`src/rtl/seq_alu_pkg.sv`:
```
// Shared opcodes and FSM state encoding for the sequential parametrised ALU.
package seq_alu_pkg;

    localparam logic [1:0] OP_ADD   = 2'b00;
    localparam logic [1:0] OP_SUB   = 2'b01;
    localparam logic [1:0] OP_MUL   = 2'b10;
    localparam logic [1:0] OP_SHIFT = 2'b11;

    typedef enum logic [1:0] {
        ST_IDLE = 2'd0,
        ST_MUL  = 2'd1,
        ST_DONE = 2'd2
    } state_t;

endpackage

```
`src/rtl/seq_param_alu_shift_add_mul.sv`:
```
// Shift-add unsigned multiplier: one partial product per cycle, WIDTH iterations.
// done flags the final iteration; product is the value that iteration produces.
module shift_add_mul #(
    parameter int WIDTH = 16
) (
    input  logic                 clk,
    input  logic                 rst,
    input  logic                 start,
    input  logic [WIDTH-1:0]     a,
    input  logic [WIDTH-1:0]     b,
    output logic                 done,
    output logic [2*WIDTH-1:0]   product
);

    localparam int CNT_W = $clog2(WIDTH + 1);

    logic [WIDTH-1:0] acc_q, acc_d;
    logic [WIDTH-1:0] mq_q, mq_d;
    logic [WIDTH-1:0] a_q, a_d;
    logic [CNT_W-1:0] cnt_q, cnt_d;
    logic [WIDTH:0]   sum;

    always_comb begin
        acc_d = acc_q;
        mq_d  = mq_q;
        a_d   = a_q;
        cnt_d = cnt_q;
        sum   = {1'b0, acc_q} + (mq_q[0] ? {1'b0, a_q} : {(WIDTH+1){1'b0}});
        if (start) begin
            acc_d = '0;
            mq_d  = b;
            a_d   = a;
            cnt_d = CNT_W'(WIDTH);
        end else if (cnt_q != '0) begin
            // {carry, acc, mq} shifted right by one after the conditional add
            acc_d = sum[WIDTH:1];
            mq_d  = {sum[0], mq_q[WIDTH-1:1]};
            cnt_d = cnt_q - CNT_W'(1);
        end
    end

    assign done    = (cnt_q == CNT_W'(1)) && !start;
    assign product = {sum[WIDTH:1], sum[0], mq_q[WIDTH-1:1]};

    always_ff @(posedge clk or posedge rst) begin
        if (rst) begin
            acc_q <= '0;
            mq_q  <= '0;
            a_q   <= '0;
            cnt_q <= '0;
        end else begin
            acc_q <= acc_d;
            mq_q  <= mq_d;
            a_q   <= a_d;
            cnt_q <= cnt_d;
        end
    end

endmodule

```
`src/rtl/seq_param_alu.sv`:
```
// Clocked ALU (add/sub/mul/shift) behind valid/ready, result held until accepted.
//   state   | meaning
//   IDLE    | in_ready high, waiting for an op
//   MUL     | shift-add multiplier iterating
//   DONE    | out_valid high, result held until out_ready
module seq_param_alu
    import seq_alu_pkg::*;
#(
    parameter int WIDTH = 16
) (
    input  logic                 clk,
    input  logic                 rst,
    input  logic                 in_valid,
    output logic                 in_ready,
    input  logic [1:0]           op,
    input  logic [WIDTH-1:0]     a,
    input  logic [WIDTH-1:0]     b,
    input  logic                 cin,
    output logic                 out_valid,
    input  logic                 out_ready,
    output logic [2*WIDTH-1:0]   result,
    output logic                 carry,
    output logic                 zero
);

    state_t               state_q, state_d;
    logic [2*WIDTH-1:0]   result_q, result_d;
    logic                 carry_q, carry_d;
    logic                 zero_q, zero_d;

    logic                 mul_start;
    logic                 mul_done;
    logic [2*WIDTH-1:0]   mul_product;

    logic [WIDTH:0]       add_sum;
    logic [WIDTH:0]       sub_diff;
    logic [WIDTH-1:0]     shl;
    logic [WIDTH-1:0]     shr;
    logic                 shift_big;

    shift_add_mul #(.WIDTH(WIDTH)) u_mul (
        .clk     (clk),
        .rst     (rst),
        .start   (mul_start),
        .a       (a),
        .b       (b),
        .done    (mul_done),
        .product (mul_product)
    );

    assign add_sum   = {1'b0, a} + {1'b0, b} + {{WIDTH{1'b0}}, cin};
    assign sub_diff  = {1'b0, b} + {1'b0, ~a} + (WIDTH+1)'(1);
    // The whole of b is the shift amount, so large values must flush to zero
    assign shift_big = (b >= WIDTH'(WIDTH));
    assign shl       = shift_big ? '0 : (a << b);
    assign shr       = shift_big ? '0 : (a >> b);

    always_comb begin
        state_d   = state_q;
        result_d  = result_q;
        carry_d   = carry_q;
        zero_d    = zero_q;
        mul_start = 1'b0;
        case (state_q)
            ST_IDLE: begin
                if (in_valid) begin
                    case (op)
                        OP_ADD: begin
                            result_d = {{(WIDTH-1){1'b0}}, add_sum};
                            carry_d  = add_sum[WIDTH];
                            zero_d   = (add_sum[WIDTH-1:0] == '0);
                            state_d  = ST_DONE;
                        end
                        OP_SUB: begin
                            result_d = {{WIDTH{1'b0}}, sub_diff[WIDTH-1:0]};
                            carry_d  = sub_diff[WIDTH];
                            zero_d   = (sub_diff[WIDTH-1:0] == '0);
                            state_d  = ST_DONE;
                        end
                        OP_MUL: begin
                            mul_start = 1'b1;
                            state_d   = ST_MUL;
                        end
                        default: begin
                            result_d = {shl, shr};
                            carry_d  = 1'b0;
                            zero_d   = (shr == '0);
                            state_d  = ST_DONE;
                        end
                    endcase
                end
            end
            ST_MUL: begin
                if (mul_done) begin
                    result_d = mul_product;
                    carry_d  = (mul_product[2*WIDTH-1:WIDTH] != '0);
                    zero_d   = (mul_product == '0);
                    state_d  = ST_DONE;
                end
            end
            ST_DONE: begin
                if (out_ready) begin
                    state_d = ST_IDLE;
                end
            end
            default: state_d = ST_IDLE;
        endcase
    end

    always_ff @(posedge clk or posedge rst) begin
        if (rst) begin
            state_q  <= ST_IDLE;
            result_q <= '0;
            carry_q  <= 1'b0;
            zero_q   <= 1'b0;
        end else begin
            state_q  <= state_d;
            result_q <= result_d;
            carry_q  <= carry_d;
            zero_q   <= zero_d;
        end
    end

    assign in_ready  = (state_q == ST_IDLE);
    assign out_valid = (state_q == ST_DONE);
    assign result    = result_q;
    assign carry     = carry_q;
    assign zero      = zero_q;

endmodule

```
`config.mk`:
```
export PLATFORM = asap7
export DESIGN_NAME = seq_param_alu
export DESIGN_NICKNAME = d
export VERILOG_FILES = /design/src/rtl/seq_alu_pkg.sv /design/src/rtl/seq_param_alu_shift_add_mul.sv /design/src/rtl/seq_param_alu.sv
export SDC_FILE = /design/constraint.sdc
export NUM_CORES = 1
export LEC_CHECK = 0
export BUFFER_PORTS_ARGS = -buffer_cell BUFx4_ASAP7_75t_R
export CAP_MARGIN = 20
export CORE_MARGIN = 2
export CORE_UTILIZATION = 60
export CORNER = BC
export CTS_CLUSTER_DIAMETER = 15
export CTS_CLUSTER_SIZE = 10
export DETAILED_ROUTE_END_ITERATION = 8
export PLACE_DENSITY_LB_ADDON = 0.2
export SYNTH_ARGS = -nofsm -noshare
export SYNTH_HDL_FRONTEND = slang
export SYNTH_HIERARCHICAL = 1
export SYNTH_MINIMUM_KEEP_SIZE = 0
export SYNTH_SLANG_ARGS = --single-unit
export TNS_END_PERCENT = 20
```
`constraint.sdc`:
```
# times in ps, capacitances in fF
create_clock -name clk -period 672 [get_ports clk]
set_clock_uncertainty 20 [all_clocks]
set_input_delay 134.4 -clock clk [delete_from_list [all_inputs] [get_ports clk]]
set_output_delay 134.4 -clock clk [all_outputs]
set_load 5 [all_outputs]
```
`asap7_excerpts/config.mk`:
```
# Some lines of asap7/config.mk
# The design's config.mk overrides what is set with ?=.
export DONT_USE_CELLS          = *x1p*_ASAP7* *xp*_ASAP7*
export DONT_USE_CELLS          += SDF* ICG*
export PLACE_DENSITY ?= 0.60
export MIN_ROUTING_LAYER       ?= M2
export MIN_CLK_ROUTING_LAYER   ?= M4
export MAX_ROUTING_LAYER       ?= M7
```
`asap7_excerpts/tech.lef`:
```
# Some lines of asap7/lef/asap7_tech_1x_201209.lef
LAYER M2
  TYPE ROUTING ;
  DIRECTION HORIZONTAL ;
  WIDTH 0.018 ;
  PITCH 0.045 0.036 ;
END M2
LAYER M3
  TYPE ROUTING ;
  DIRECTION VERTICAL ;
  PITCH 0.036 ;
  WIDTH 0.018 ;
END M3
LAYER M4
  TYPE ROUTING ;
  DIRECTION HORIZONTAL ;
  PITCH 0.048 ;
  WIDTH 0.024 ;
END M4
LAYER M5
  TYPE ROUTING ;
  DIRECTION VERTICAL ;
  PITCH 0.048 ;
  WIDTH 0.024 ;
END M5
LAYER M6
  TYPE ROUTING ;
  DIRECTION HORIZONTAL ;
  PITCH 0.064 ;
  WIDTH 0.032 ;
END M6
LAYER M7
  TYPE ROUTING ;
  DIRECTION VERTICAL ;
  PITCH 0.064 ;
  WIDTH 0.032 ;
  TYPE ROUTING ;
  DIRECTION VERTICAL ;
END M7
# Some lines of asap7/lef/asap7sc7p5t_28_R_1x_220121a.lef
SITE asap7sc7p5t
  CLASS CORE ;
  SIZE 0.054 BY 0.270 ;
END asap7sc7p5t
```
`asap7_excerpts/setRC.tcl`:
```
# Some lines of asap7/setRC.tcl
# kohm/um and fF/um, for estimates until the routed wires are extracted.
set_layer_rc -layer M2 -resistance 4.62311E-02 -capacitance 1.84542E-01
set_layer_rc -layer M3 -resistance 3.63251E-02 -capacitance 1.53955E-01
set_layer_rc -layer M4 -resistance 2.03083E-02 -capacitance 1.89434E-01
set_layer_rc -layer M5 -resistance 1.93005E-02 -capacitance 1.71593E-01
set_layer_rc -layer M6 -resistance 1.18619E-02 -capacitance 1.76146E-01
set_layer_rc -layer M7 -resistance 1.25311E-02 -capacitance 1.47030E-01
set_wire_rc -signal -resistance 3.23151E-02 -capacitance 1.73323E-01
set_wire_rc -clock -resistance 5.13971E-02 -capacitance 1.44549E-01
```
`asap7_excerpts/cells.lib`:
```
/* Parts of the Liberty data used for synthesis and timing (excerpt, values as in the source).
   Cells: for some kinds of gate, the type with the most instances after synthesis (run 1). It also
   covers part of the worst setup path after layout (run 1). Some of that path's arcs have their
   delay table, in full. The other tables are samples, cut to their first index points. Units and
   nominal conditions, the same in each file, are given once. Everything else is left out. */
/* asap7/lib/NLDM/asap7sc7p5t_AO_RVT_FF_nldm_211120.lib.gz */
library (asap7sc7p5t_AO_RVT_FF_nldm_211120) {
  delay_model : table_lookup;
  capacitive_load_unit (1,ff);
  leakage_power_unit : "1pW";
  time_unit : "1ps";
  voltage_unit : "1V";
  input_threshold_pct_fall : 50;
  input_threshold_pct_rise : 50;
  nom_temperature : 0;
  nom_voltage : 0.77;
  output_threshold_pct_fall : 50;
  output_threshold_pct_rise : 50;
  slew_lower_threshold_pct_fall : 10;
  slew_lower_threshold_pct_rise : 10;
  slew_upper_threshold_pct_fall : 90;
  slew_upper_threshold_pct_rise : 90;
  operating_conditions (PVT_0P77V_0C) {
    process : 1;
    temperature : 0;
    voltage : 0.77;
  }
  cell (AO21x1_ASAP7_75t_R) {
    area : 0.08748;
    leakage_power () {
      value : 82.0151;
    }
    pin (Y) {
      direction : output;
      function : "(A1 * A2) + (B)";
    }
    pin (A1) {
      direction : input;
      capacitance : 0.620008;
      rise_capacitance : 0.620008;
      fall_capacitance : 0.611597;
    }
    pin (A2) {
      direction : input;
      capacitance : 0.634173;
      rise_capacitance : 0.634173;
      fall_capacitance : 0.634001;
    }
    pin (B) {
      direction : input;
      capacitance : 0.634463;
      rise_capacitance : 0.626818;
      fall_capacitance : 0.634463;
    }
  }
}
/* asap7/lib/NLDM/asap7sc7p5t_INVBUF_RVT_FF_nldm_220122.lib.gz */
library (asap7sc7p5t_INVBUF_RVT_FF_nldm_211120) {
  cell (BUFx2_ASAP7_75t_R) {
    area : 0.0729;
    leakage_power () {
      value : 86.9786;
    }
    pin (Y) {
      direction : output;
      function : "A";
    }
    pin (A) {
      direction : input;
      capacitance : 0.577042;
      rise_capacitance : 0.577042;
      fall_capacitance : 0.576706;
    }
  }
  cell (INVx1_ASAP7_75t_R) {
    area : 0.04374;
    leakage_power () {
      value : 32.6162;
    }
    pin (Y) {
      direction : output;
      function : "!A";
    }
    pin (A) {
      direction : input;
      capacitance : 0.683716;
      rise_capacitance : 0.683678;
      fall_capacitance : 0.683716;
    }
  }
}
/* asap7/lib/NLDM/asap7sc7p5t_OA_RVT_FF_nldm_211120.lib.gz */
library (asap7sc7p5t_OA_RVT_FF_nldm_211120) {
  cell (OA211x2_ASAP7_75t_R) {
    area : 0.11664;
    leakage_power () {
      value : 109.87;
    }
    pin (Y) {
      direction : output;
      function : "(A1 * B * C) + (A2 * B * C)";
    }
    pin (A1) {
      direction : input;
      capacitance : 0.541166;
      rise_capacitance : 0.536639;
      fall_capacitance : 0.541166;
    }
    pin (A2) {
      direction : input;
      capacitance : 0.570419;
      rise_capacitance : 0.570067;
      fall_capacitance : 0.570419;
    }
    pin (B) {
      direction : input;
      capacitance : 0.437017;
      rise_capacitance : 0.437017;
      fall_capacitance : 0.430291;
    }
    pin (C) {
      direction : input;
      capacitance : 0.447261;
      rise_capacitance : 0.447261;
      fall_capacitance : 0.439142;
    }
  }
}
/* asap7/lib/NLDM/asap7sc7p5t_SIMPLE_RVT_FF_nldm_211120.lib.gz */
library (asap7sc7p5t_SIMPLE_RVT_FF_nldm_250407) {
  lu_table_template (delay_template_7x7) {
    variable_1 : input_net_transition;
    variable_2 : total_output_net_capacitance;
  }
  cell (OR5x1_ASAP7_75t_R) {
    area : 0.11664;
    pin (Y) {
      direction : output;
      function : "(A) + (B) + (C) + (D) + (E)";
      timing () {
        related_pin : "E";
        timing_sense : positive_unate;
        timing_type : combinational;
        cell_fall (delay_template_7x7) {
          index_1 ("5, 10, 20, 40, 80, 160, 320");
          index_2 ("0.72, 1.44, 2.88, 5.76, 11.52, 23.04, 46.08");
          values ( \
            "31.5083, 34.6834, 39.835, 48.3359, 63.0679, 90.3514, 143.77", \
            "32.3439, 35.5111, 40.6736, 49.1681, 63.9006, 91.1815, 144.6", \
            "33.7983, 36.968, 42.1233, 50.6051, 65.3382, 92.6386, 146.06", \
            "36.176, 39.3605, 44.5211, 53.0345, 67.7755, 95.0875, 148.482", \
            "39.1863, 42.4702, 47.7857, 56.4203, 71.3412, 98.781, 152.188", \
            "43.464, 46.8916, 52.3713, 61.2829, 76.4368, 104.05, 157.606", \
            "50.9656, 54.6716, 60.5459, 69.905, 85.5438, 113.487, 167.243" \
          );
        }
      }
    }
    pin (A) {
      direction : input;
      capacitance : 0.56734;
      rise_capacitance : 0.56734;
      fall_capacitance : 0.565436;
    }
    pin (B) {
      direction : input;
      capacitance : 0.522478;
      rise_capacitance : 0.511084;
      fall_capacitance : 0.522478;
    }
    pin (C) {
      direction : input;
      capacitance : 0.520474;
      rise_capacitance : 0.508527;
      fall_capacitance : 0.520474;
    }
    pin (D) {
      direction : input;
      capacitance : 0.52088;
      rise_capacitance : 0.508005;
      fall_capacitance : 0.52088;
    }
    pin (E) {
      direction : input;
      capacitance : 0.561649;
      rise_capacitance : 0.547954;
      fall_capacitance : 0.561649;
    }
  }
}
/* asap7/lib/NLDM/asap7sc7p5t_SEQ_RVT_FF_nldm_220123.lib */
library (asap7sc7p5t_SEQ_RVT_FF_nldm_220123) {
  lu_table_template (delay_template_7x7) {
    variable_1 : input_net_transition;
    variable_2 : total_output_net_capacitance;
  }
  power_lut_template (passive_power_template_7x1) {
    variable_1 : input_transition_time;
  }
  cell (DFFASRHQNx1_ASAP7_75t_R) {
    area : 0.37908;
    leakage_power () {
      value : 190.671;
    }
    pin (QN) {
      direction : output;
      function : "IQN";
      timing () {
        related_pin : "CLK";
        timing_sense : non_unate;
        timing_type : rising_edge;
        cell_fall (delay_template_7x7) {
          index_1 ("5, 10, 20, 40, 80, 160, 320");
          index_2 ("0.72, 1.44, 2.88, 5.76, 11.52, 23.04, 46.08");
          values ( \
            "36.5224, 40.4407, 46.7566, 56.3899, 71.9257, 99.6584, 153.253", \
            "38.0546, 41.9779, 48.2945, 57.9249, 73.4601, 101.169, 154.744", \
            "40.8568, 44.7739, 51.0991, 60.73, 76.2625, 103.966, 157.508", \
            "45.0069, 48.9207, 55.2367, 64.8754, 80.4174, 108.155, 161.747", \
            "50.5199, 54.4289, 60.7485, 70.3828, 85.9414, 113.695, 167.257", \
            "57.7569, 61.6462, 67.9493, 77.5765, 93.1119, 120.851, 174.49", \
            "66.8251, 70.6945, 76.9778, 86.5942, 102.135, 129.85, 183.41" \
          );
        }
      }
    }
    pin (CLK) {
      direction : input;
      capacitance : 0.503152;
      rise_capacitance : 0.503152;
      fall_capacitance : 0.502958;
      internal_power () {
        when : "(!D * !RESETN * !SETN * !QN)";
        rise_power (passive_power_template_7x1) {
          index_1 ("5, 10");
          values ( \
            "0.3345, 0.32966" \
          );
        }
      }
    }
    pin (D) {
      direction : input;
      capacitance : 0.623429;
      rise_capacitance : 0.623429;
      fall_capacitance : 0.620511;
    }
    pin (RESETN) {
      direction : input;
      capacitance : 0.802909;
      rise_capacitance : 0.802909;
      fall_capacitance : 0.800303;
    }
    pin (SETN) {
      direction : input;
      capacitance : 1.16446;
      rise_capacitance : 1.16211;
      fall_capacitance : 1.16446;
    }
    ff (IQN,IQNN) {
      clear : "!SETN";
      clocked_on : "CLK";
      next_state : "!D";
      preset : "!RESETN";
    }
  }
}
```
# Word level (Yosys, flattened, before mapping)
# Index checks and enable logic that the tools add are counted.
[classes]
add_sub_neg = 6
n_lt_le_gt_ge = 1
n_eq_ne = 9
shift = 2
n_mux = 29
bitwise = 1
n_reduce_logical = 14
[op_table]
columns = ["cell", "n"]
rows = [
  ["16-bit two-way mux", 7],
  ["32-bit one-hot mux with 3 select lines", 1],
  ["32-bit two-way mux", 2],
  ["32-bit one-hot mux with 2 select lines", 1],
  ["16-bit logical NOT", 3],
  ["16-bit by 16-bit adder with 17-bit output", 2],
  ["32-bit logical NOT", 1],
  ["16-bit by 17-bit adder with 17-bit output", 1],
  ["17-bit by 1-bit adder with 17-bit output", 1],
  ["17-bit by 1-bit adder with 17-bit output (second input constant)", 1],
  ["16-bit by 5-bit greater-or-equal comparator with 1-bit output (second input constant)", 1],
  ["16-bit NOT", 1],
  ["16-bit nonzero test", 1],
  ["16-bit by 16-bit left shift with 16-bit output", 1],
  ["16-bit by 16-bit >> shifter with 16-bit output", 1],
  ["5-bit two-way mux", 2],
  ["2-bit two-way mux", 4],
  ["1-bit two-way mux", 7],
  ["2-bit inequality test (second input constant)", 3],
  ["1-bit one-hot mux with 3 select lines", 2],
  ["2-bit one-hot mux with 3 select lines", 1],
  ["5-bit by 1-bit == test with 1-bit output (second input constant)", 1],
  ["5-bit nonzero test", 1],
  ["5-bit by 1-bit subtractor with 5-bit output (second input constant)", 1],
  ["other kinds (10)", 15],
]
[word_totals]
regBits = 89
input_bits = 39
output_inout_bits = 36
word_cells = 70

# Depth between registers and ports, before layout
# Gate-level depths: netlist (run 1).
[logic_depth]
word_depth = 8
ltp_mapped = 20

# Modules after synthesis
# Netlist (run 1), hierarchy kept.
[by_module_without_submodules]
columns = ["module", "instances", "cells_each", "area_each_um2"]
rows = [
  ["seq_param_alu", 1, 755, 85.628],
  ["shift_add_mul", 1, 476, 62.577],
]

# Worst setup path before layout (run 1)
# OpenSTA, ideal clock, no wires.
[synth_path]
path_kind = "flip-flop to flip-flop"
from = "register u_mul.mq_q[0]"
to = "register zero_q (netlist: zero)"
arrival_time_ps = 466.0
t_required_ps = 637.4
setup_slack_ps = 171.4
path_stages_with_launch = 21
path_cell_list = "DFFASRHQNx1 BUFx6f BUFx3 BUFx3 BUFx2 OR2x2 FAx1 INVx1 OR4x1 OA21x2 AO32x1 AO22x1 OAI21x1 XOR2x2 OR4x1 OR5x1 OR4x1 OR4x1 AND3x1 AOI21x1 OA21x2"
[synth_via]
elab_chain_cells = 5
[synth_lines]
columns = ["item", "line", "rtl"]
rows = [
  ["start, declared", "seq_param_alu_shift_add_mul.sv:18", "logic [WIDTH-1:0] mq_q, mq_d;"],
  ["start signal, assigned", "seq_param_alu_shift_add_mul.sv:53", "mq_q <= mq_d;"],
  ["16-bit two-way mux", "seq_param_alu_shift_add_mul.sv:28", "sum = {1'b0, acc_q} + (mq_q[0] ? {1'b0, a_q} : {(WIDTH+1){1'b0}});"],
  ["16-bit by 17-bit adder with 17-bit output", "seq_param_alu_shift_add_mul.sv:28", ""],
  ["net mul_product[27]", "seq_param_alu.sv:33", "logic [2*WIDTH-1:0] mul_product;"],
  ["32-bit logical NOT", "seq_param_alu.sv:97", "zero_d = (mul_product == '0);"],
  ["1-bit two-way mux", "seq_param_alu.sv:94", "if (mul_done) begin"],
  ["1-bit one-hot mux with 2 select lines", "seq_param_alu.sv:64", "case (state_q)"],
  ["end signal, assigned", "seq_param_alu.sv:120", "zero_q <= zero_d;"],
  ["end, declared", "seq_param_alu.sv:29", "logic zero_q, zero_d;"],
]
# The timed path passes the listed nets, and every way through them passes these cells. The select of a mux whose other input is x is not followed.
# A chain may end at the register's enable or synchronous reset.

# Final worst setup path (run 1)
# Ends and elaborated chain as after synthesis.

# Cells and area after synthesis (run 1), for the excerpt's cell types
[synth_cell_usage]
columns = ["cell_type", "n", "area_um2"]
rows = [
  ["INVx1", 125, 5.468],
  ["BUFx2", 98, 7.144],
  ["DFFASRHQNx1", 89, 33.738],
  ["AO21x1", 86, 7.523],
  ["OA211x2", 80, 9.331],
  ["OR5x1", 16, 1.866],
  ["types not in the excerpt (40)", 737, 83.135],
  ["all cells", 1231, 148.206],
]

# Slew, load and delay along the final worst setup path (run 1)
# Loads are pin plus wire capacitance. Wire resistance can move a delay away from a plain table lookup.
[layout_path_start]
path_kind = "flip-flop to flip-flop"
launch_clock_arrival_ps = 50.7
[layout_path_arcs]
columns = ["cell_type", "pins", "edges", "wire_delay_in_ps", "input_slew_ps", "load_cap_fF", "cell_delay_ps"]
rows = [
  ["DFFASRHQNx1", "CLK to QN", "rise to fall", 0.0, 22.9, 14.31, 82.4],
  ["OR3x1", "C to Y", "fall to fall", 2.2, 85.1, 4.48, 40.6],
  ["FAx1", "B to CON", "fall to rise", 0.4, 29.2, 1.88, 28.2],
  ["INVx1", "A to Y", "rise to fall", 0.1, 39.0, 2.68, 17.6],
  ["OR4x1", "D to Y", "fall to fall", 0.2, 22.4, 0.83, 28.5],
  ["OA21x2", "B to Y", "fall to fall", 0.1, 11.6, 1.27, 14.4],
  ["AO32x1", "B1 to Y", "fall to fall", 0.1, 7.6, 2.43, 26.2],
  ["AO22x1", "B1 to Y", "fall to fall", 0.4, 17.3, 3.59, 29.5],
  ["OAI21x1", "A2 to Y", "fall to rise", 0.3, 22.6, 3.29, 18.2],
  ["XOR2x2", "A to Y", "rise to fall", 0.2, 26.3, 1.83, 25.7],
  ["OR4x1", "C to Y", "fall to fall", 0.3, 10.0, 0.62, 25.5],
  ["OR5x1", "E to Y", "fall to fall", 0.0, 9.2, 0.88, 32.9],
  ["OR4x1", "D to Y", "fall to fall", 0.1, 12.2, 1.46, 29.5],
  ["OR4x1", "A to Y", "fall to fall", 0.1, 15.4, 1.88, 28.5],
  ["AND3x1", "C to Y", "fall to fall", 0.2, 16.2, 1.40, 16.7],
  ["AOI21x1", "B to Y", "fall to rise", 0.2, 10.9, 0.67, 9.1],
  ["OA21x2", "B to Y", "rise to rise", 0.0, 17.8, 0.66, 17.2],
]
[layout_path_end]
arrival_time_ps = 526.2
t_required_ps = 690.3
setup_slack_ps = 164.1

==> results of run 1 <==
logic make-up after synthesis:
group           share of synthesized area (%)
fa+ha+maj                                3.30
buf+inv                                  10.4
compound gates                           30.2
other cells                            0.0590
flops                                    22.8
xor+xnor                                 9.38
simple gates                             24.0
cell usage in the layout, fill, tap and decap left out, types with 31 or more instances in the layout:
cell type	Yosys	layout
OA211x2	80	80
OR2x2	44	44
AND3x1	46	46
AO21x1	86	86
BUFx4	0	83
OA21x2	72	72
AOI21x1	40	40
INVx1	125	125
NAND2x1	75	75
OR4x1	40	40
DFFASRHQNx1	89	89
MAJx2	31	31
AND2x2	46	46
XNOR2x2	67	67
TIEHIx1	2	89
OR3x1	59	59
where the power goes:
part	switching, W	internal [W]	leakage (nW)
registers	0.000155	0.000364	10.5
clock network	0.0000765	0.0000447	1.21
logic	0.000688	0.000718	79.5
metal layers:
| layer | GRT usage (%) | vias to the layer above | wire length [µm] |
|---|---|---|---|
| M7 | 0 | - | 0 |
| M6 | 0 | 0 | 0 |
| M5 | 1.81 | 0 | 68 |
| M4 | 4.70 | 65 | 686 |
| M3 | 21.9 | 1157 | 1780 |
| M2 | 28.6 | 6668 | 1360 |
| M1 | - | 4373 | - |
cell usage after synthesis (3+ instances only):
cell type	number	area [µm²]
OR5x1	16	1.87
NOR3x1	4	0.642
DFFASRHQNx1	89	33.7
OA22x2	11	1.60
OA211x2	80	9.33
AOI211x1	5	0.875
XOR2x2	12	1.92
AO32x1	24	2.80
AND4x1	12	1.22
XNOR2x2	67	10.7
OR4x1	40	4.08
NOR2x1	30	2.62
AOI21x1	40	4.67
BUFx2	98	7.14
BUFx3	13	1.14
MAJx2	31	4.07
OR2x2	44	3.85
AO221x1	12	1.75
BUFx6f	8	1.17
AO21x1	86	7.52
NAND2x1	75	6.56
INVx1	125	5.47
AO22x1	10	1.31
XNOR2x1	7	1.22
AND2x2	46	4.02
AND3x1	46	4.02
OA31x2	6	1.31
OR3x1	59	5.16
BUFx4f	4	0.467
OAI21x1	23	2.68
AO31x2	3	0.700
OA21x2	72	7.35
AND5x1	6	0.700
AO211x2	4	0.933
FAx1	4	0.816
NAND3x1	4	0.642
stage by stage:
stage	power [W]	hold slack (ps)	util, %	setup WS [ps]	instances
after floorplan	0.00174	18.0	-	171	1318
after detailed placement	0.00191	19.8	63.8	175	1391
after CTS	0.00203	19.7	64.5	169	1406
after global placement	0.00190	20.4	63.8	180	1391
after global routing	0.00210	22.7	64.6	156	1407
final	0.00205	20.5	64.6	164	1407
state kept, by name (all words and copies together), names as in the netlist:
name         cells
carry            1
result          32
state_q          2
u_mul/a_q       16
u_mul/acc_q     16
u_mul/cnt_q      5
u_mul/mq_q      16
zero             1
worst max-delay path by stage:
| stage | startpoint | cells past startpoint | end |
|---|---|---|---|
| floorplan | u_mul/mq_q[0]$_DFFE_PP0P_ | 20 | zero$_DFFE_PP0P_ |
| global placement | b[0] | 14 | zero$_DFFE_PP0P_ |
| detailed placement | u_mul/mq_q[0]$_DFFE_PP0P_ | 16 | zero$_DFFE_PP0P_ |
| CTS | u_mul/mq_q[0]$_DFFE_PP0P_ | 16 | zero$_DFFE_PP0P_ |
| global route | u_mul/mq_q[0]$_DFFE_PP0P_ | 16 | zero$_DFFE_PP0P_ |
| finish | u_mul/mq_q[0]$_DFFE_PP0P_ | 16 | zero$_DFFE_PP0P_ |
area by class of cell:
cell class	instances	area [µm²]
multi-input cells	892	99.0
fillers	1328	85.3
flip-flops and latches	89	33.7
repair buffers	83	8.46
inverters	125	5.47
tie cells	89	3.89
well taps	114	3.32
clock buffers	10	1.09
clock inverters	5	0.700
==> flow_summary.yaml, run 1 <==
sta:
  tns_ps: 0
  slew_headroom_pct: 49.1
  finalHoldViolCount: 0
  tightest_slew_ps: 163
  rsz0062_at_grt: "false"
  fin_crit_sh_pct: 75.6
  final.min_clock_period_ps: 508
  setup_violations: 0
  maxClockFrequency_ghz: 1.97
  maxSlewViolCount: 0
global_route:
  grt_start_max_net_pins: 57
  grt_pass1_vias: 10094
  grt_use_total_pct: 11.7
  grt_pass1_wl_um: 5800
  gr-total-overflow: 0
critical_path:
  path_class: "reg -> reg"
  worstReg2RegEnd: "zero$_DFFE_PP0P_"
  startpoint_type: "flip-flop"
  path_buf_inv: 1
  arrival_ps: 526
  worstPathCellList: "OR3x1 -> FAx1 -> INVx1 -> OR4x1 -> OA21x2 -> AO32x1 -> AO22x1 -> OAI21x1 -> XOR2x2 -> OR4x1 -> OR5x1 -> OR4x1 -> OR4x1 -> AND3x1 -> AOI21x1 -> OA21x2"
  crit_path_frequent_cell: "OR4x1"
  r2r_cells: 16
  timing.rr.start: "u_mul/mq_q[0]$_DFFE_PP0P_"
  worstPathMaxFanout: 18
  ff2ff_setup_slack_ps: 164
  crit_required_ps: 690
  crit_path_top_delay_cell: "DFFASRHQNx1"
  crit_family: "simple AND/OR/NAND/NOR gates"
  critPathMaxStageDelay_ps: 82
  crit_path_end_kind: "flip-flop"
route:
  first_pass_iters: 4
  wl_um: 3900
  detail_route.wl_per_cell_um: 2.77
  drt-initial-drc-count: 416
  via_count: 12263
  ant_nets: 0
  viasPerCell: 8.72
  drc: 0
power_and_ir_drop:
  peakVddDrop_mv: 7.09
  powerDensity_nw_per_um2: 13100
  p_leak_nw: 91.3
placement:
  place_hpwl_um: 2990
  numPortBuffers: 74
  dpl_cell_area_um2: 154
  gp_congestion: 0.598
synthesis:
  netlist_area_um2: 148
  synthArstFlopShare_pct: 100
  synth_cell_types: 46
  avgSynthCellArea_um2: 0.120
  seq_area_frac_synth_pct: 22.8
  yosysWarnings: 33
  synth_ff_type: "DFFASRHQNx1"
  synthesis.instances: 1231
  ys_ff_latch: 89
clock_tree:
  clock_sinks: 89
  cts_hold_buf: 0
  postCtsSetupBuffers: 0
  cts_tree: "built"
  clk_latency_ps: 52
  ctsResizeCount: 0
  root_buffer: "BUFx4"
  cts_max_path_buffers: 2
  cts_buffers: 9
  h-tree-depth: 3
  clk_pin_slew_ps: 23
cells_and_area:
  post_route_cells_drive_above_1_share_pct: 37.4
  layout.nets: 1332
  diodes: 0
  synthToLayoutAreaGrowth_pct: 5.04
  fin_area_um2: 156
floorplanning:
  fp.coreArea_um2: 241
  initial_utilization_pct: 61.5
  std_cell_rows: 57
  ios: 75
  die_w_um: 19.7
  die_h_um: 19.7
  die_area_um2: 389
hold_path:
  hold_end: "result[29]$_DFFE_PP0P_"
  min_from: "result[29]$_DFFE_PP0P_"
  hp-class: "reg -> reg"
  holdPathStages: 1
job:
  cap_violations: 0
outcome:
  outcome: "finished clean"
(Power assumes the default switching activity.)
==> inputs of run 2 (changes only) <==
Clock period 672 ps to 480 ps, I/O delays scaled along.
==> flow_summary.yaml, run 2 (same netlist as run 1, synthesis figures left out) <==
sta:
  finalHoldViolCount: 0
  setup_violations: 0
  slew_headroom_pct: 44.7
  fin_crit_sh_pct: 98.8
  maxSlewViolCount: 0
  maxClockFrequency_ghz: 2.11
  final.min_clock_period_ps: 474
  timing.hold.ws_ps: 19.2
  tightest_slew_ps: 177
route:
  drt-initial-drc-count: 487
  wl_m2_um: 1390
  drc: 0
  dr_wl_m4_um: 600
  m3WireLength_um: 1790
  via_count: 12429
  viasPerCell: 8.75
  wl_um: 3870
  first_pass_iters: 4
  ant_nets: 0
  detail_route.wl_per_cell_um: 2.72
hold_path:
  holdPathStages: 1
  hp-class: "reg -> reg"
  min_from: "result[14]$_DFFE_PP0P_"
critical_path:
  path_class: "reg -> reg"
  r2r_cells: 16
  startpoint_type: "flip-flop"
  crit_required_ps: 498
  worstReg2RegEnd: "zero$_DFFE_PP0P_"
  worstPathMaxFanout: 5
  arrival_ps: 492
  timing.rr.start: "u_mul/mq_q[0]$_DFFE_PP0P_"
  crit_path_end_kind: "flip-flop"
  ff2ff_setup_slack_ps: 6
  crit_path_start: "u_mul/mq_q[0]$_DFFE_PP0P_"
  worstSetupEndpoint: "zero$_DFFE_PP0P_"
clock_tree:
  h-tree-depth: 3
  cts_buffers: 9
  clk_latency_ps: 55
  clock_sinks: 89
  cts_max_path_buffers: 2
  root_buffer: "BUFx4"
  clk_pin_slew_ps: 24
  cts_hold_buf: 0
  cts_tree: "built"
outcome:
  outcome: "finished clean"
global_route:
  gr-total-overflow: 0
  grt_start_max_net_pins: 64
  grt_pass1_vias: 10233
  grt_pass1_wl_um: 5790
  grt_use_total_pct: 11.5
cells_and_area:
  post_route_cells_drive_above_1_share_pct: 38.1
  layout.nets: 1344
  final_cell_mix: "INVx1, DFFASRHQNx1, TIEHIx1, AO21x1, BUFx4"
  largest_register_ffs: 32
  final_util_pct: 65.4
  diodes: 0
  synthToLayoutAreaGrowth_pct: 6.42
  final_common_cell: "INVx1"
job:
  cap_violations: 0
floorplanning:
  initial_utilization_pct: 61.5
  die_area_um2: 389
  std_cell_rows: 57
  ios: 75
  die_w_um: 19.7
  die_h_um: 19.7
  fp.coreArea_um2: 241
placement:
  place_hpwl_um: 2990
  numPortBuffers: 74
  gp_congestion: 0.652
power_and_ir_drop:
  p_leak_nw: 93.0
  powerDensity_nw_per_um2: 18400
  peakVddDrop_mv: 8.43
==> run 2: cell count changes in the layout (fill, tap and decap cells not counted) <==
| cell | change |
|---|---|
| CKINVDCx8 | +3 |
| BUFx3 | +9 |
| OR3x1 | -1 |
| AO22x2 | +1 |
| AO22x1 | -1 |
| BUFx6f | +3 |
| BUFx10 | -1 |
| OR3x2 | +1 |
| INVx3 | -2 |
| BUFx8 | -1 |
| BUFx12f | +1 |
| INVx5 | +1 |
==> run 2: power by group <==
group | switching (W) | total (W) | internal (W)
clock network | 0.000126 | 0.000188 | 0.0000618
logic | 0.000981 | 0.00200 | 0.00102
registers | 0.000204 | 0.000714 | 0.000510
total | 0.00131 | 0.00290 | 0.00159
==> run 2: worst min path at each step <==
stage / end / slack (ps)
2_1_floorplan: result[21]$_DFFE_PP0P_ / 18
3_3_place_gp: result[14]$_DFFE_PP0P_ / 19
3_5_place_dp: result[14]$_DFFE_PP0P_ / 20
4_1_cts: result[14]$_DFFE_PP0P_ / 20
5_1_grt: result[14]$_DFFE_PP0P_ / 22
6_report: result[14]$_DFFE_PP0P_ / 19
==> run 2: metrics by stage <==
stage,std cells,total power (W),TNS (ps),setup WS (ps),instance area [µm²]
after floorplan,1318,0.00244,0,1.31,152
final,1420,0.00290,0,5.61,158
after global placement,1401,0.00267,0,22.4,155
after detailed placement,1401,0.00269,0,14.8,155
after CTS,1417,0.00287,0,9.05,157
after global routing,1420,0.00298,-1.26,-1.26,158
==> run 2: critical path: stages (launching register included) <==
cell and delay (ps):
DFFASRHQNx1 57, OR3x2 35, FAx1 24, INVx1 18
AO21x1 19, AO221x1 24, AO32x1 27, AO22x2 25
OAI21x1 17, XOR2x2 24, OR4x1 27, OR5x1 32
OR4x1 32, OR4x1 31, AND3x1 17, AOI21x1 10
OA21x2 18
==> run 2: metal layers <==
layer,vias to the layer above,track usage (%),part of all wire (%)
M7,-,0,0
M6,0,0,0
M5,0,2.02,2.4
M4,87,3.44,16
M3,1188,21.9,46
M2,6755,28.9,36
M1,4399,-,-
==> run 2: cell type report <==
cell class,count,area [µm²]
Multi-Input combinational cell,892,99.0
Fill cell,1338,83.3
Sequential cell,89,33.7
Timing Repair Buffer,95,9.74
Inverter,125,5.47
Tie cell,89,3.89
Tap cell,114,3.32
Clock inverter,7,1.62
Clock buffer,9,0.919
==> run 2: timing repair <==
| action | CTS | global route |
|---|---|---|
| setup endpoints to repair | 0 | 1 |
| gates resized for setup | 0 | 1 |
| setup buffers | 0 | 2 |
==> inputs of run 3 (changes only) <==
Settings changed: PLACE_DENSITY set to 0.89, PLACE_DENSITY_LB_ADDON 0.2 to not set, SLEW_MARGIN set to 20.
==> flow_summary.yaml, run 3 (same netlist as run 1, synthesis figures left out) <==
outcome:
  outcome: "finished clean"
floorplanning:
  die_w_um: 19.7
  die_area_um2: 389
  ios: 75
  fp.coreArea_um2: 241
  die_h_um: 19.7
  initial_utilization_pct: 61.5
  std_cell_rows: 57
cells_and_area:
  final_common_cell: "INVx1"
  fin_area_um2: 157
  largest_register_ffs: 32
  post_route_cells_drive_above_1_share_pct: 38.1
  layout.nets: 1344
  stdcell_count: 1420
  final_cell_mix: "INVx1, DFFASRHQNx1, TIEHIx1, AO21x1, BUFx4"
  diodes: 0
  synthToLayoutAreaGrowth_pct: 5.86
clock_tree:
  postCtsSetupBuffers: 0
  cts_hold_buf: 0
  cts_buffers: 9
  clk_latency_ps: 50
  ctsResizeCount: 0
  clk_pin_slew_ps: 21
  h-tree-depth: 3
  root_buffer: "BUFx4"
  cts_tree: "built"
  clock_sinks: 89
  cts_max_path_buffers: 2
sta:
  slew_headroom_pct: 49.3
  maxClockFrequency_ghz: 2.12
  setup_violations: 0
  rsz0062_at_grt: "false"
  maxSlewViolCount: 0
  tns_ps: 0
  finalHoldViolCount: 0
  fin_crit_sh_pct: 98.5
  final.min_clock_period_ps: 473
  tightest_slew_ps: 162
critical_path:
  r2r_cells: 16
  timing.rr.start: "u_mul/mq_q[0]$_DFFE_PP0P_"
  path_class: "reg -> reg"
  worstPathMaxFanout: 5
  startpoint_type: "flip-flop"
  crit_required_ps: 499
  arrival_ps: 491
  crit_path_start: "u_mul/mq_q[0]$_DFFE_PP0P_"
  crit_path_end_kind: "flip-flop"
  worstReg2RegEnd: "zero$_DFFE_PP0P_"
  ff2ff_setup_slack_ps: 7
power_and_ir_drop:
  combinationalPowerShare_pct: 69.8
  p_leak_nw: 92.7
  power_switching_w: 0.00128
  switching_share_pct: 44.6
  intPower_w: 0.00159
  pwr-share-clk_pct: 5.9
  pwr-share-seq_pct: 24.3
  peakVddDrop_mv: 9.80
  powerDensity_nw_per_um2: 18300
route:
  wl_um: 3820
  ant_nets: 0
  wl_m2_um: 1240
  first_pass_iters: 5
  detail_route.wl_per_cell_um: 2.69
  drc: 0
  dr_wl_m4_um: 644
  drt-initial-drc-count: 503
  m3WireLength_um: 1810
  viasPerCell: 8.72
  via_count: 12383
hold_path:
  hold_end: "result[29]$_DFFE_PP0P_"
  holdPathStages: 1
  min_from: "result[29]$_DFFE_PP0P_"
  hp-class: "reg -> reg"
placement:
  gp_congestion: 0.645
  numPortBuffers: 74
  place_hpwl_um: 2930
  dpl_cell_area_um2: 155
  place_inst: 1402
global_route:
  grt_start_max_net_pins: 67
  grt_use_total_pct: 11.4
  gr-total-overflow: 0
  grt_pass1_vias: 10584
  grt_pass1_wl_um: 5750
job:
  cap_violations: 0
==> run 3: cell types whose count changed in the layout (fill, tap and decap cells not counted), sizes merged <==
cell     before  now
CKINVDC       4    0
BUF         104  106
INV         128  130
==> run 3: worst max-delay path, stage by stage (launching register included) <==
cell         delay [ps]
DFFASRHQNx1          57
OR3x1                35
FAx1                 26
INVx1                19
AO21x1               18
AO221x1              23
AO32x1               27
AO22x2               25
OAI21x1              18
XOR2x2               24
OR4x1                26
OR5x1                34
OR4x1                33
OR4x1                31
AND3x1               16
AOI21x1               9
OA21x2               18
==> run 3: per-layer routing <==
layer	global-route usage (%)	share of wire (%)	up-vias
M7	0	0	-
M6	0	0.052	0
M5	2.60	3.2	2
M4	3.32	17	117
M3	22.4	47	1324
M2	27.2	32	6544
M1	-	-	4396
==> run 3: area by class of cell <==
cell class              instances  area [µm²]
multi-input cells             892        99.0
repair buffers                 95        9.83
clock inverters                 5       0.467
tie cells                      89        3.89
well taps                     114        3.32
fillers                      1233        84.1
flip-flops and latches         89        33.7
clock buffers                  11        1.17
inverters                     125        5.47
==> run 3: worst max path at each step <==
stage	slack (ps)	endpoint	cells after the start
after floorplan	1	zero$_DFFE_PP0P_	20
after global placement	23	zero$_DFFE_PP0P_	16
after global routing	0.9	zero$_DFFE_PP0P_	16
after CTS	13	zero$_DFFE_PP0P_	16
final	7	zero$_DFFE_PP0P_	16
after detailed placement	14	zero$_DFFE_PP0P_	16
==> run 3: stage by stage <==
| step | total power [W] | util, % | hold slack [ps] | setup slack (ps) |
|---|---|---|---|---|
| after floorplan | 0.00244 | - | 18.0 | 1.31 |
| after global placement | 0.00265 | 64.2 | 19.8 | 22.8 |
| after detailed placement | 0.00268 | 64.2 | 20.0 | 14.2 |
| after CTS | 0.00284 | 64.9 | 20.1 | 12.7 |
| after global routing | 0.00294 | 65.1 | 21.0 | 0.942 |
| final | 0.00287 | 65.1 | 19.7 | 7.23 |
==> run 3: power groups by stage <==
stage | logic [W] | registers [W] | clock network (W)
2_1_floorplan | 0.00184 | 0.000601 | 0
3_3_place_gp | 0.00195 | 0.000700 | 0
3_5_place_dp | 0.00197 | 0.000705 | 0
4_1_cts | 0.00198 | 0.000696 | 0.000168
5_1_grt | 0.00206 | 0.000709 | 0.000176
6_report | 0.00200 | 0.000699 | 0.000169
